--- src/rtl/vga_fb_pkg.sv ---
// rtl/vga_fb_pkg.sv - shared types and constants for the frame-buffer arbiter
package vga_fb_pkg;

    typedef enum logic [1:0] {
        OWN_NONE,
        OWN_DISP,
        OWN_WBUF,
        OWN_HRD
    } owner_t;

    localparam int STAT_W = 16;

endpackage

--- src/rtl/vga_fb_wbuf.sv ---
// rtl/vga_fb_wbuf.sv - 1-entry posted-write buffer; load wins over drain
module vga_fb_wbuf #(
    parameter int AW = 10,
    parameter int DW = 12
) (
    input  logic          clk,
    input  logic          rst_n,
    input  logic          load,
    input  logic          drain,
    input  logic [AW-1:0] wr_addr,
    input  logic [DW-1:0] wr_data,
    output logic          vld,
    output logic [AW-1:0] addr,
    output logic [DW-1:0] data
);

    always_ff @(posedge clk or negedge rst_n) begin
        if (!rst_n) begin
            vld  <= 1'b0;
            addr <= '0;
            data <= '0;
        end else if (load) begin
            vld  <= 1'b1;
            addr <= wr_addr;
            data <= wr_data;
        end else if (drain) begin
            vld  <= 1'b0;
        end
    end

endmodule

--- src/rtl/vga_fb_arbiter.sv ---
// rtl/vga_fb_arbiter.sv - display/host arbiter for a 1RW frame-buffer RAM
// Optional stall statistics counter enabled by VGA_FB_ARB_STAT_EN.
module vga_fb_arbiter
    import vga_fb_pkg::*;
#(
    parameter int AW = 10,
    parameter int DW = 12
) (
    input  logic          clk,
    input  logic          rst_n,
    input  logic          disp_req,
    input  logic [AW-1:0] disp_addr,
    output logic          disp_rvld,
    output logic [DW-1:0] disp_rdata,
    input  logic          host_req,
    input  logic          host_we,
    input  logic [AW-1:0] host_addr,
    input  logic [DW-1:0] host_wdata,
    output logic          host_ack,
    output logic          host_rvld,
    output logic [DW-1:0] host_rdata,
    output logic          ram_we,
    output logic [AW-1:0] ram_addr,
    output logic [DW-1:0] ram_din,
    input  logic [DW-1:0] ram_dout
`ifdef VGA_FB_ARB_STAT_EN
    ,
    input  logic              stat_clr,
    output logic [STAT_W-1:0] stat_stall_cnt
`endif
);

    owner_t        owner;
    logic          wbuf_vld;
    logic [AW-1:0] wbuf_addr;
    logic [DW-1:0] wbuf_data;
    logic          wbuf_load;

    always_comb begin
        owner = OWN_NONE;
        if (disp_req)
            owner = OWN_DISP;
        else if (wbuf_vld)
            owner = OWN_WBUF;
        else if (host_req && !host_we)
            owner = OWN_HRD;
    end

    // A write may refill the buffer in the same cycle it drains, sustaining one write per cycle.
    always_comb begin
        host_ack = 1'b0;
        if (rst_n && host_req)
            host_ack = host_we ? (!wbuf_vld || owner == OWN_WBUF) : (owner == OWN_HRD);
        ram_we   = rst_n && (owner == OWN_WBUF);
        ram_din  = wbuf_data;
        ram_addr = disp_addr;
        if (owner == OWN_WBUF)
            ram_addr = wbuf_addr;
        else if (owner == OWN_HRD)
            ram_addr = host_addr;
    end

    assign wbuf_load  = host_ack && host_we;
    assign disp_rdata = ram_dout;
    assign host_rdata = ram_dout;

    vga_fb_wbuf #(.AW(AW), .DW(DW)) u_wbuf (
        .clk     (clk),
        .rst_n   (rst_n),
        .load    (wbuf_load),
        .drain   (owner == OWN_WBUF),
        .wr_addr (host_addr),
        .wr_data (host_wdata),
        .vld     (wbuf_vld),
        .addr    (wbuf_addr),
        .data    (wbuf_data)
    );

    always_ff @(posedge clk or negedge rst_n) begin
        if (!rst_n) begin
            disp_rvld <= 1'b0;
            host_rvld <= 1'b0;
        end else begin
            disp_rvld <= (owner == OWN_DISP);
            host_rvld <= (owner == OWN_HRD);
        end
    end

`ifdef VGA_FB_ARB_STAT_EN
    always_ff @(posedge clk or negedge rst_n) begin
        if (!rst_n)
            stat_stall_cnt <= '0;
        else if (stat_clr)
            stat_stall_cnt <= '0;
        else if (host_req && !host_ack && stat_stall_cnt != {STAT_W{1'b1}})
            stat_stall_cnt <= stat_stall_cnt + STAT_W'(1);
    end
`else
`endif

endmodule

--- config.mk ---
export PLATFORM = asap7
export DESIGN_NAME = vga_fb_arbiter
export DESIGN_NICKNAME = d
export VERILOG_FILES = /design/src/rtl/vga_fb_pkg.sv /design/src/rtl/vga_fb_wbuf.sv /design/src/rtl/vga_fb_arbiter.sv
export SDC_FILE = /design/constraint.sdc
export NUM_CORES = 1
export LEC_CHECK = 0
export ABC_CLOCK_PERIOD_IN_PS = 480
export BUFFER_PORTS_ARGS = -buffer_cell BUFx4_ASAP7_75t_R
export CAP_MARGIN = 20
export CORE_MARGIN = 2.5
export CORE_UTILIZATION = 46
export CORNER = WC
export DETAILED_ROUTE_END_ITERATION = 16
export PLACE_DENSITY = 0.93
export SLEW_MARGIN = 10
export SYNTH_ARGS = -nofsm -noshare
export SYNTH_HDL_FRONTEND = slang
export SYNTH_HIERARCHICAL = 1
export SYNTH_MINIMUM_KEEP_SIZE = 0
export SYNTH_SLANG_ARGS = --single-unit
--- constraint.sdc ---
# times in ps, capacitances in fF
create_clock -name clk -period 480 [get_ports clk]
set_input_delay 72 -clock clk [delete_from_list [all_inputs] [get_ports clk]]
set_output_delay 72 -clock clk [all_outputs]
set_load 1 [all_outputs]
; ---- Word level (Yosys, flattened, before mapping)
; Cells that the tools add are included.
[word_totals]
out_inout_bits = 50
elab_cells = 25
ff_bits = 25
in_bits = 49
[classes]
eq_ne = 3
mux = 9
n_reduce_logical = 8
[op_table]
columns = cell, count
row1 = $mux W10, 2
row2 = $mux W2, 3
row3 = $eq A2 B2 Y1 const B, 2
row4 = $logic_and A1 B1 Y1, 4
row5 = $mux W1, 4
row6 = $eq A2 B1 Y1 const B, 1
row7 = $logic_not A1 Y1, 2
row8 = $reduce_bool A2 Y1, 1
row9 = $logic_or A1 B1 Y1, 1

; ---- Depth between registers and ports, before layout
; Gate-level depths: netlist (run 1).
[logic_depth]
depth_word = 11
depth_mapped = 7
depth_no_buf = 5

; ---- Cells and area by module
; Netlist (run 1), hierarchy kept.
[by_module_without_submodules]
columns = mod, area_each_um2, cells_each, n_inst, seq_area_each_um2
row1 = vga_fb_wbuf, 14.638, 97, 1, 8.719
row2 = vga_fb_arbiter, 7.596, 77, 1, 0.758

; ---- Worst setup path after synthesis (run 1)
; Ideal clock, no wire load.
[synth_path]
path_kind = flip-flop to flip-flop
start = register u_wbuf.vld
end = register u_wbuf.data[0]
setup_time_ps = 33.9
t_arrival_ps = 347.2
period_less_slack_ps = 381.1
setup_slack_ps = 98.9
path_stages_with_launch = 8
path_cell_list = DFFASRHQNx1 INVx1 INVx1 BUFx3 OA21x2 INVx2 BUFx4f AO21x2
[synth_via]
elab_chain_len = 7
word_cells_on_any_way = 9
classes_between = eq/ne: 2 / mux: 4 / reduce/logical: 3
[synth_rtl]
columns = item, line
row1 = from (decl), vga_fb_wbuf.sv:12  ; output logic vld,
row2 = from (signal assigned), vga_fb_wbuf.sv:19  ; vld <= 1'b0;
row3 = from (signal assigned), vga_fb_wbuf.sv:23  ; vld <= 1'b1;
row4 = from (signal assigned), vga_fb_wbuf.sv:27  ; vld <= 1'b0;
row5 = $mux W2, vga_fb_arbiter.sv:43  ; else if (wbuf_vld)
row6 = $mux W2, vga_fb_arbiter.sv:41  ; if (disp_req)
row7 = $eq A2 B2 Y1, vga_fb_arbiter.sv:53  ; host_ack = host_we ? (!wbuf_vld || owner == OWN_WBUF) : (owner == OWN_HRD);
row8 = $logic_or A1 B1 Y1, vga_fb_arbiter.sv:53
row9 = $mux W1 (*), vga_fb_arbiter.sv:53
row10 = $mux W1 (*), vga_fb_arbiter.sv:52  ; if (rst_n && host_req)
row11 = $logic_and A1 B1 Y1 (*), vga_fb_arbiter.sv:63  ; assign wbuf_load = host_ack && host_we;
row12 = named net wbuf_load, vga_fb_arbiter.sv:37  ; logic wbuf_load;
row13 = to (signal assigned), vga_fb_wbuf.sv:25  ; data <= wr_data;
row14 = to (decl), vga_fb_wbuf.sv:14  ; output logic [DW-1:0] data
; Mark *: on every way through the listed nets, which the timed path passes. The rest lies on a longest branch.
; A chain may end at the register's enable or synchronous reset.

; ---- Worst setup path after layout (run 1)
[layout_path]
start = register u_wbuf.vld
end = output ram_addr[8]
[layout_via]
elab_chain_len = 5
word_cells_on_any_way = 6
classes_between = eq/ne: 2 / mux: 4
[layout_rtl]
columns = item, line
row1 = $mux W2 (*), vga_fb_arbiter.sv:43
row2 = $mux W2 (*), vga_fb_arbiter.sv:41
row3 = $eq A2 B2 Y1, vga_fb_arbiter.sv:59  ; else if (owner == OWN_HRD)
row4 = $mux W10, vga_fb_arbiter.sv:59
row5 = $mux W10 (*), vga_fb_arbiter.sv:57  ; if (owner == OWN_WBUF)
row6 = to (decl), vga_fb_arbiter.sv:23  ; output logic [AW-1:0] ram_addr,
; Every way passes the cells marked *; elsewhere a longest branch is shown, timed or not.

==> results of run 1 <==
## worst max-delay path: stages, from the launching register on
cell and delay [ps]:
DFFASRHQNx1 106, INVx2 36, OR4x2 89, AO221x1 53, BUFx4 43
## stage by stage
step	hold slack [ps]	instances	util	power [mW]
after floorplan	43.8	197	-	0.112
after global placement	73.4	278	0.609	0.139
after detailed placement	73.5	278	0.609	0.140
after CTS	6.38	285	0.623	0.162
after global routing	3.43	285	0.623	0.169
final	9.00	285	0.623	0.161
## registers in the layout, summed over array words and instances, names as in the netlist
signal,count
disp_rvld,1
u_wbuf/data,12
host_rvld,1
u_wbuf/vld,1
u_wbuf/addr,10
## cells by family (layout without fill, tap and decap cells)
kind of cell,Yosys count,count (layout),synth area share
flip-flops,25,25,0.426
other,2,25,0.00393
AND/OR/NAND/NOR,38,39,0.157
AO/OA/AOI/OAI,44,44,0.221
buffers and inverters,64,101,0.186
adder cells (fa/ha/maj),1,1,0.00590
## layout make-up
cell class / count / area, um2
Tie cell: 25 / 1.09
Inverter: 31 / 1.41
Clock buffer: 4 / 0.292
Tap cell: 50 / 1.46
Timing Repair Buffer: 66 / 6.65
Sequential cell: 25 / 9.48
Multi-Input combinational cell: 84 / 8.70
Fill cell: 274 / 17.6
## power breakdown
part	leakage [nW]	switching, mW	internal, mW
registers	57.0	0.00382	0.0578
clock network	3.77	0.0139	0.00664
logic	259	0.0336	0.0454
total	320	0.0513	0.110
## path summary, 6_finish.rpt
path                                                  from                          to  slack (ps)  depth (start not counted)
max in group asynchronous                            rst_n  u_wbuf/addr[5]$_DFFE_PN0P_         354                          3
worst max register to register      u_wbuf/vld$_DFFE_PN0P_  u_wbuf/data[6]$_DFFE_PN0P_          88                          6
worst min-delay path                                 rst_n      u_wbuf/vld$_DFFE_PN0P_           9                          2
worst min register to register  u_wbuf/addr[9]$_DFFE_PN0P_  u_wbuf/addr[9]$_DFFE_PN0P_         101                          2
worst max-delay path                u_wbuf/vld$_DFFE_PN0P_                 ram_addr[8]           8                          4
min in group clk                                  disp_req         disp_rvld$_DFF_PN0_          17                          1
## cells in the mapped netlist (all sizes together)
library cell,n,area [um2]
AND2,23,2.01
AND3,3,0.262
AND4,10,1.02
AO21,22,2.22
AO221,10,1.46
BUF,33,2.77
DFFASRHQN,25,9.48
INV,31,1.37
MAJ,1,0.131
NOR2,1,0.0875
OA21,11,1.12
OAI21,1,0.117
OR4,1,0.102
TIEHI,2,0.0875
## metal layers
metal,track usage,up-vias,wire [um]
M7,0,-,0
M6,0.000881,0,0
M5,0.0222,6,48
M4,0.0384,57,98
M3,0.0926,130,241
M2,0.0924,885,193
M1,-,645,-
## timing repair
item / CTS / global route
gates resized for setup: 4 / 3
hold endpoints to repair: 1 / 0
hold buffers: 1 / 0
gates cloned: 1 / 0
pin swaps: 1 / 3
setup endpoints to repair: 11 / 10
setup buffers: 1 / 0
==> impl_metrics.tcl, run 1 <==
set metrics [dict create \
    grt_usage 0.0498 \
    wl_per_cell_um 2.05 \
    via_count 1723 \
    clock-root-buffer "BUFx2" \
    fin_area_um2 29.1 \
    antenna_cells 0 \
    dpl.hpwl_um 463 \
    drive_above_1_share 0.553 \
    die_w_um 12.0 \
    cts.sinks 25 \
    status "finished clean" \
    peakVddDrop_v 0.00116 \
    clock_latency_ps 72 \
    grt_max_degree 25 \
    viasPerCell 6.05 \
    grt_pass1_wl_um 888 \
    syn_avg_cell_area_um2 0.128 \
    yosysSeqAreaShare 0.426 \
    powerDensity_nw_per_um2 5550 \
    p_leak_nw 320 \
    fin_crit_sh 0.984 \
    rows 25 \
    ant_nets 0 \
    place_congestion 0.527 \
    cp-end-kind "primary output" \
    syn_to_final_growth_pct 30.8 \
    synth.distinct_cells 19 \
    min_path_type "input pin to asynchronous set/reset pin" \
    dp_slack_ps 43.6 \
    yosys_warnings 33 \
    dr.pass1.iters 4 \
    cp_max_fo 6 \
    final_common_cell "BUFx4" \
    start_util 0.477 \
    drt-initial-drc-count 53 \
    path_class "register to primary output" \
    die_area_um2 143 \
    io_buffers 62 \
    worst_ep_required_time_ps 408 \
    rsz0062_at_grt "yes" \
    htree_levels 1 \
    setup_slack_ps 7.86 \
    final_hold_viol_count 0 \
    syn_inst 174 \
    slew_violations 0 \
    ys_ff_latch 25 \
    grt_pass1_vias 1707 \
    fin_skew_ps 5.80 \
    syn_area_um2 22.2 \
    die_height_um 12.0 \
    cts_buffers 3 \
    coreArea_um2 46.7 \
    worst_setup_path_start_kind "register" \
    cts_tree "built" \
    drcViolationCount 0 \
    placed_area_um2 28.4 \
    overflow 0 \
    max_freq_mhz 2120 \
    clkSlewWorstSetupHoldPaths_ps 62 \
    max-cap-violations 0 \
    setup_viol 0 \
    wirelength_um 583 \
    slew_headroom 0.486 \
    clockBufferDepth 2 \
    post-route-min-period_ps 472 \
    final_cell_mix "60 x BUFx4, 28 x INVx1, 25 x DFFASRHQNx1, 25 x TIEHIx1, 23 x AND2x2" \
    setup_tns_ps 0 \
    nets 285 \
    worst_ep_arrival_time_ps 400 \
    worst_slew_pin_slew_ps 165 \
    io_pins 99 \
]
(Power assumes the default switching activity.)
==> run 2: changes to the inputs <==
ABC_CLOCK_PERIOD_IN_PS = 580   (was 480)
BUFFER_PORTS_ARGS = not set   (was -buffer_cell BUFx4_ASAP7_75t_R)
CORE_UTILIZATION = 67   (was 46)
DONT_BUFFER_PORTS = 1   (was not set)
PLACE_DENSITY = 0.95   (was 0.93)
clock period = 580 ps   (was 480 ps; I/O delays follow)
==> run 2 against run 1 <==
Final cell count shrank 26%. Core utilization rose by 9.8 points. First-iteration DRC count increased by 13%. Via count decreased by 14%. Count of clock-buffer cells in the layout unchanged. Clock skew increased by 0.84 ps. Wire length shrank 5.7%. Critical path depth unchanged.
==> impl_metrics.tcl, run 2 (same netlist as run 1, synthesis figures left out) <==
set metrics [dict create \
    max_freq_mhz 2030 \
    htree_levels 1 \
    fin_skew_ps 6.65 \
    dpl.hpwl_um 442 \
    dp_slack_ps 106 \
    drive_above_1_share 0.365 \
    grt_max_degree 26 \
    nets 220 \
    drcViolationCount 0 \
    final_cell_mix "30 x INVx1, 25 x DFFASRHQNx1, 25 x TIEHIx1" \
    grt_usage 0.0560 \
    fin_cells 210 \
    wirelength_um 550 \
    fin_crit_sh 0.850 \
    start_util 0.726 \
    die_area_um2 116 \
    die_w_um 10.8 \
    power_mw 0.109 \
    final_common_cell "INVx1" \
    largestRegisters "u_wbuf/data (12), u_wbuf/addr (10)" \
    cts_resized 0 \
    die_height_um 10.8 \
    clkSlewWorstSetupHoldPaths_ps 61 \
    io_buffers 0 \
    cp-end-kind "primary output" \
    setup_tns_ps 0 \
    viasPerCell 7.08 \
    cts.sinks 25 \
    via_count 1486 \
    min_path_type "input pin to register" \
    ctsHoldBuffers 2 \
    postCtsSetupRepairBufs 0 \
    cts_buffers 3 \
    overflow 0 \
    grt_pass1_vias 1404 \
    max-cap-violations 0 \
    powerDensity_nw_per_um2 4940 \
    wl_per_cell_um 2.62 \
    grt_pass1_wl_um 790 \
    syn_to_final_growth_pct -0.724 \
    place_congestion 0.499 \
    place_inst 204 \
    antenna_cells 0 \
    rows 20 \
    setup_slack_ps 87.2 \
    clockBufferDepth 2 \
    clock-root-buffer "BUFx2" \
    status "finished clean" \
    peakVddDrop_v 0.00320 \
    worst_ep_required_time_ps 493 \
    largest_reg_flops 12 \
    cts_tree "built" \
    cp_max_fo 12 \
    clock_latency_ps 72 \
    ant_nets 0 \
    worst_slew_pin_slew_ps 170 \
    slew_headroom 0.469 \
    rsz0062_at_grt "no" \
    worst_setup_path_start_kind "register" \
    path_class "register to primary output" \
    dr.pass1.iters 3 \
    setup_viol 0 \
    final_hold_viol_count 0 \
    regToRegSetupSlack_ps 93 \
    p_leak_nw 199 \
    top_register "u_wbuf/data" \
    drt-initial-drc-count 60 \
    io_pins 99 \
    worst_ep_arrival_time_ps 406 \
    post-route-min-period_ps 493 \
    slew_violations 0 \
    coreArea_um2 30.6 \
]
==> run 2: cell types whose count changed in the layout (fill, tap and decap cells not counted), moves of 2 or more <==
cell / before / now
BUFx2: 8 / 6
BUFx4f: 2 / 0
BUFx4: 60 / 0
INVx1: 28 / 30
==> run 2: power breakdown <==
| group | internal [mW] | switching (mW) |
|---|---|---|
| clock network | 0.00549 | 0.0113 |
| registers | 0.0478 | 0.00313 |
| logic | 0.0185 | 0.0225 |
==> run 2: worst paths after layout <==
check / from / endpoint / cells past startpoint
min in group asynchronous: rst_n / u_wbuf/data[9]$_DFFE_PN0P_ / 1
hold / removal: disp_req / disp_rvld$_DFF_PN0_ / 1
setup reg to reg: u_wbuf/vld$_DFFE_PN0P_ / u_wbuf/data[3]$_DFFE_PN0P_ / 5
max in group asynchronous: rst_n / u_wbuf/data[3]$_DFFE_PN0P_ / 1
setup / recovery: u_wbuf/vld$_DFFE_PN0P_ / ram_addr[5] / 4
hold reg to reg: u_wbuf/vld$_DFFE_PN0P_ / u_wbuf/vld$_DFFE_PN0P_ / 1
==> run 2: cell type report <==
cell class | count | area (um2)
Multi-Input combinational cell | 83 | 8.53
Tie cell | 25 | 1.09
Timing Repair Buffer | 2 | 0.146
Sequential cell | 25 | 9.48
Tap cell | 40 | 1.17
Clock buffer | 4 | 0.292
Fill cell | 168 | 8.54
Inverter | 31 | 1.37
==> run 2: metrics by stage <==
step,hold slack (ps),util,instance area (um2)
global route,1.40,0.721,22.1
floorplan,58.8,-,23.2
finish,4.28,0.721,22.1
CTS,5.00,0.721,22.1
detailed placement,59.9,0.707,21.6
global placement,59.9,0.707,21.6
==> run 2: worst max-delay path: stages, from the launching register on <==
cell and delay (ps):
DFFASRHQNx1 112, INVx1 44, INVx1 68, OA21x2 57, AO221x1 51
==> run 2: layer usage <==
layer	GRT usage	routed length (um)	share of wire
M5	0.0466	86	0.16
M2	0.0880	123	0.22
M3	0.0965	216	0.39
M4	0.0511	123	0.22
M7	0	0	0
M6	0	0	0
==> run 3: changes to the inputs <==
ABC_AREA = 1   (was not set)
ABC_CLOCK_PERIOD_IN_PS = 470   (was 580)
CORE_UTILIZATION = 63   (was 67)
PLACE_DENSITY = 0.92   (was 0.95)
clock period = 470 ps   (was 580 ps; I/O delays follow)
==> run 3 against run 2 <==
Via count is 13% higher. Critical path depth is 3 higher. Sequential cell count stayed put. Non-clock buffer count is 30 higher. Final cell count is 26% higher. Register-to-register slack worse by 16 ps. Total power is 41% higher. Setup slack worse by 60 ps. Count of clock-buffer cells in the layout is 1 lower. Wire length is 1.3% higher.
==> impl_metrics.tcl, run 3 <==
set metrics [dict create \
    status "finished clean" \
    hp-start "host_addr[6]" \
    start_util 0.676 \
    die_w_um 11.3 \
    min_to "u_wbuf/addr[6]$_DFFE_PN0P_" \
    max_freq_mhz 2260 \
    wirelength_um 557 \
    p_leak_nw 229 \
    hold_depth 3 \
    final_common_cell "INVx1" \
    final_hold_viol_count 0 \
    place_congestion 0.515 \
    worst_setup_path_start_kind "register" \
    ff2ff_path_depth 7 \
    r2r_start "u_wbuf/vld$_DFFE_PN0P_" \
    peakVddDrop_v 0.00212 \
    ant_nets 0 \
    largest_reg_flops 12 \
    yosysSeqAreaShare 0.377 \
    slew_violations 0 \
    nets 270 \
    yosys_warnings 33 \
    wl_per_cell_um 2.11 \
    syn_inst 196 \
    grt_pass1_vias 1650 \
    synth_flop_cell "DFFASRHQNx1" \
    die_area_um2 128 \
    coreArea_um2 37.2 \
    fin_cells 264 \
    clock_latency_ps 75 \
    drcViolationCount 0 \
    powerDensity_nw_per_um2 5720 \
    wl_m2_um 153 \
    dr.pass1.iters 2 \
    rows 22 \
    post-route-min-period_ps 442 \
    die_height_um 11.3 \
    hold_ws_ps 5.76 \
    synth.distinct_cells 17 \
    cts_buffers 3 \
    wl_m4_um 82 \
    cts.sinks 25 \
    worst_slew_pin_slew_ps 170 \
    cts_tree "built" \
    cp_max_fo 5 \
    yosysMostFrequentCell "INVx1" \
    path_class "register to primary output" \
    grt_max_degree 46 \
    grt_pass1_wl_um 843 \
    yosys.area.top_type_share 0.377 \
    dpl.hpwl_um 442 \
    top_register "u_wbuf/data" \
    m3WireLength_um 254 \
    worst_ep_required_time_ps 400 \
    fin_crit_sh 0.941 \
    clock-root-buffer "BUFx2" \
    reg2reg_to "u_wbuf/data[0]$_DFFE_PN0P_" \
    regToRegSetupSlack_ps 76 \
    worst_ep_arrival_time_ps 372 \
    syn_avg_cell_area_um2 0.128 \
    ys_top_cells_by_count "36 x INVx1, 33 x OAI21x1, 26 x BUFx2" \
    antenna_cells 0 \
    ys_ff_latch 25 \
    max-cap-violations 0 \
    via_count 1678 \
    io_buffers 0 \
    drive_above_1_share 0.232 \
    fillers 195 \
    setup_viol 0 \
    clkSlewWorstSetupHoldPaths_ps 71 \
    final_cell_mix "35 x INVx1, 33 x OAI21x1, 31 x BUFx2" \
    slew_headroom 0.468 \
    syn_to_final_growth_pct 7.01 \
    synth_top_area_cell "DFFASRHQNx1" \
    min_path_type "input pin to register" \
    grt_usage 0.0520 \
    largestRegisters "u_wbuf/data (12), u_wbuf/addr (10)" \
    htree_levels 1 \
    io_pins 99 \
    syn_area_um2 25.2 \
    place_inst 230 \
    synth.top_cells.by_area "DFFASRHQNx1 38%, OAI21x1 15%, AOI21x1 9.3%, BUFx2 7.5%, INVx1 6.3%" \
    cp-end-kind "primary output" \
    overflow 0 \
    rsz0062_at_grt "no" \
    synthArstFlopShare 1.00 \
    drt-initial-drc-count 34 \
    clockBufferDepth 2 \
    viasPerCell 6.36 \
    setup_tns_ps 0 \
    fin_skew_ps 6.47 \
]
run 3: cell types whose count changed after synthesis, moves of 6 or more:
cell | previous run | this run
NAND2x2 | 0 | 9
AND4x1 | 10 | 0
AND2x2 | 23 | 0
AOI21x1 | 0 | 20
AND3x1 | 3 | 11
AO221x1 | 10 | 0
NAND2x1 | 0 | 16
INVx1 | 30 | 36
OAI21x1 | 1 | 33
OA21x2 | 11 | 0
AO21x2 | 20 | 0
run 3: how the worst max path moves through the flow:
stage                                 from           to  slack (ps)
global route        u_wbuf/vld$_DFFE_PN0P_  ram_addr[9]          15
detailed placement  u_wbuf/vld$_DFFE_PN0P_  ram_addr[8]          42
floorplan           u_wbuf/vld$_DFFE_PN0P_  ram_addr[0]         128
CTS                 u_wbuf/vld$_DFFE_PN0P_  ram_addr[5]          13
finish              u_wbuf/vld$_DFFE_PN0P_  ram_addr[5]          28
global placement    u_wbuf/vld$_DFFE_PN0P_  ram_addr[8]          58
run 3: power breakdown:
| group | internal [mW] | switching (mW) | leakage [nW] |
|---|---|---|---|
| combinational | 0.0245 | 0.0375 | 167 |
| clock | 0.00616 | 0.0157 | 4.24 |
| sequential | 0.0601 | 0.00977 | 57.9 |
run 3: logic make-up (layout without fill, tap and decap cells):
| logic type | Yosys count | count (layout) | share of synthesized area |
|---|---|---|---|
| flops | 25 | 25 | 0.377 |
| buf+inv | 74 | 75 | 0.205 |
| simple gates | 41 | 41 | 0.166 |
| other cells | 2 | 25 | 0.00348 |
| compound gates | 54 | 54 | 0.249 |
run 3: stage by stage:
step | worst slack (ps) | utilization | total power, mW | cell area (um2)
2_1_floorplan | 128 | - | 0.125 | 26.2
3_3_place_gp | 58.4 | 0.652 | 0.125 | 24.3
3_5_place_dp | 41.9 | 0.652 | 0.127 | 24.3
4_1_cts | 13.2 | 0.722 | 0.154 | 26.9
5_1_grt | 14.8 | 0.724 | 0.160 | 26.9
6_report | 27.6 | 0.724 | 0.154 | 26.9
run 3: layer usage:
metal / vias up / GRT usage / share of wire
M1: 599 / - / -
M2: 887 / 0.0868 / 0.27
M3: 117 / 0.0998 / 0.46
M4: 63 / 0.0351 / 0.15
M5: 12 / 0.0346 / 0.12
M6: 0 / 0.00195 / 0
M7: - / 0 / 0
run 3: area by class of cell:
type / count / area, um2 / area share
clock buffers: 3 / 0.219 / 0.00812
clock inverters: 1 / 0.0875 / 0.00325
well taps: 44 / 1.28 / 0.0476
flip-flops and latches: 25 / 9.48 / 0.352
inverters: 39 / 1.76 / 0.0655
repair buffers: 32 / 2.51 / 0.0931
multi-input cells: 95 / 10.5 / 0.390
tie cells: 25 / 1.09 / 0.0406
run 3: timing repair:
| item | 4_1_cts | 5_1_grt |
|---|---|---|
| setup buffers | 4 | 1 |
| endpoints found under the setup margin | 11 | 4 |
| resized for setup | 2 | 0 |
| endpoints found under the hold margin | 48 | 0 |
| hold buffers | 25 | 0 |
| pin swaps | 1 | 0 |
run 3: worst max-delay path, cell delays in order, from the launching register on:
cell and delay (ps):
DFFASRHQNx1 115, INVx2 22, INVx2 21, NAND2x2 27, NOR2x2 22, BUFx3 44, AOI21x1 22, AOI21x1 23
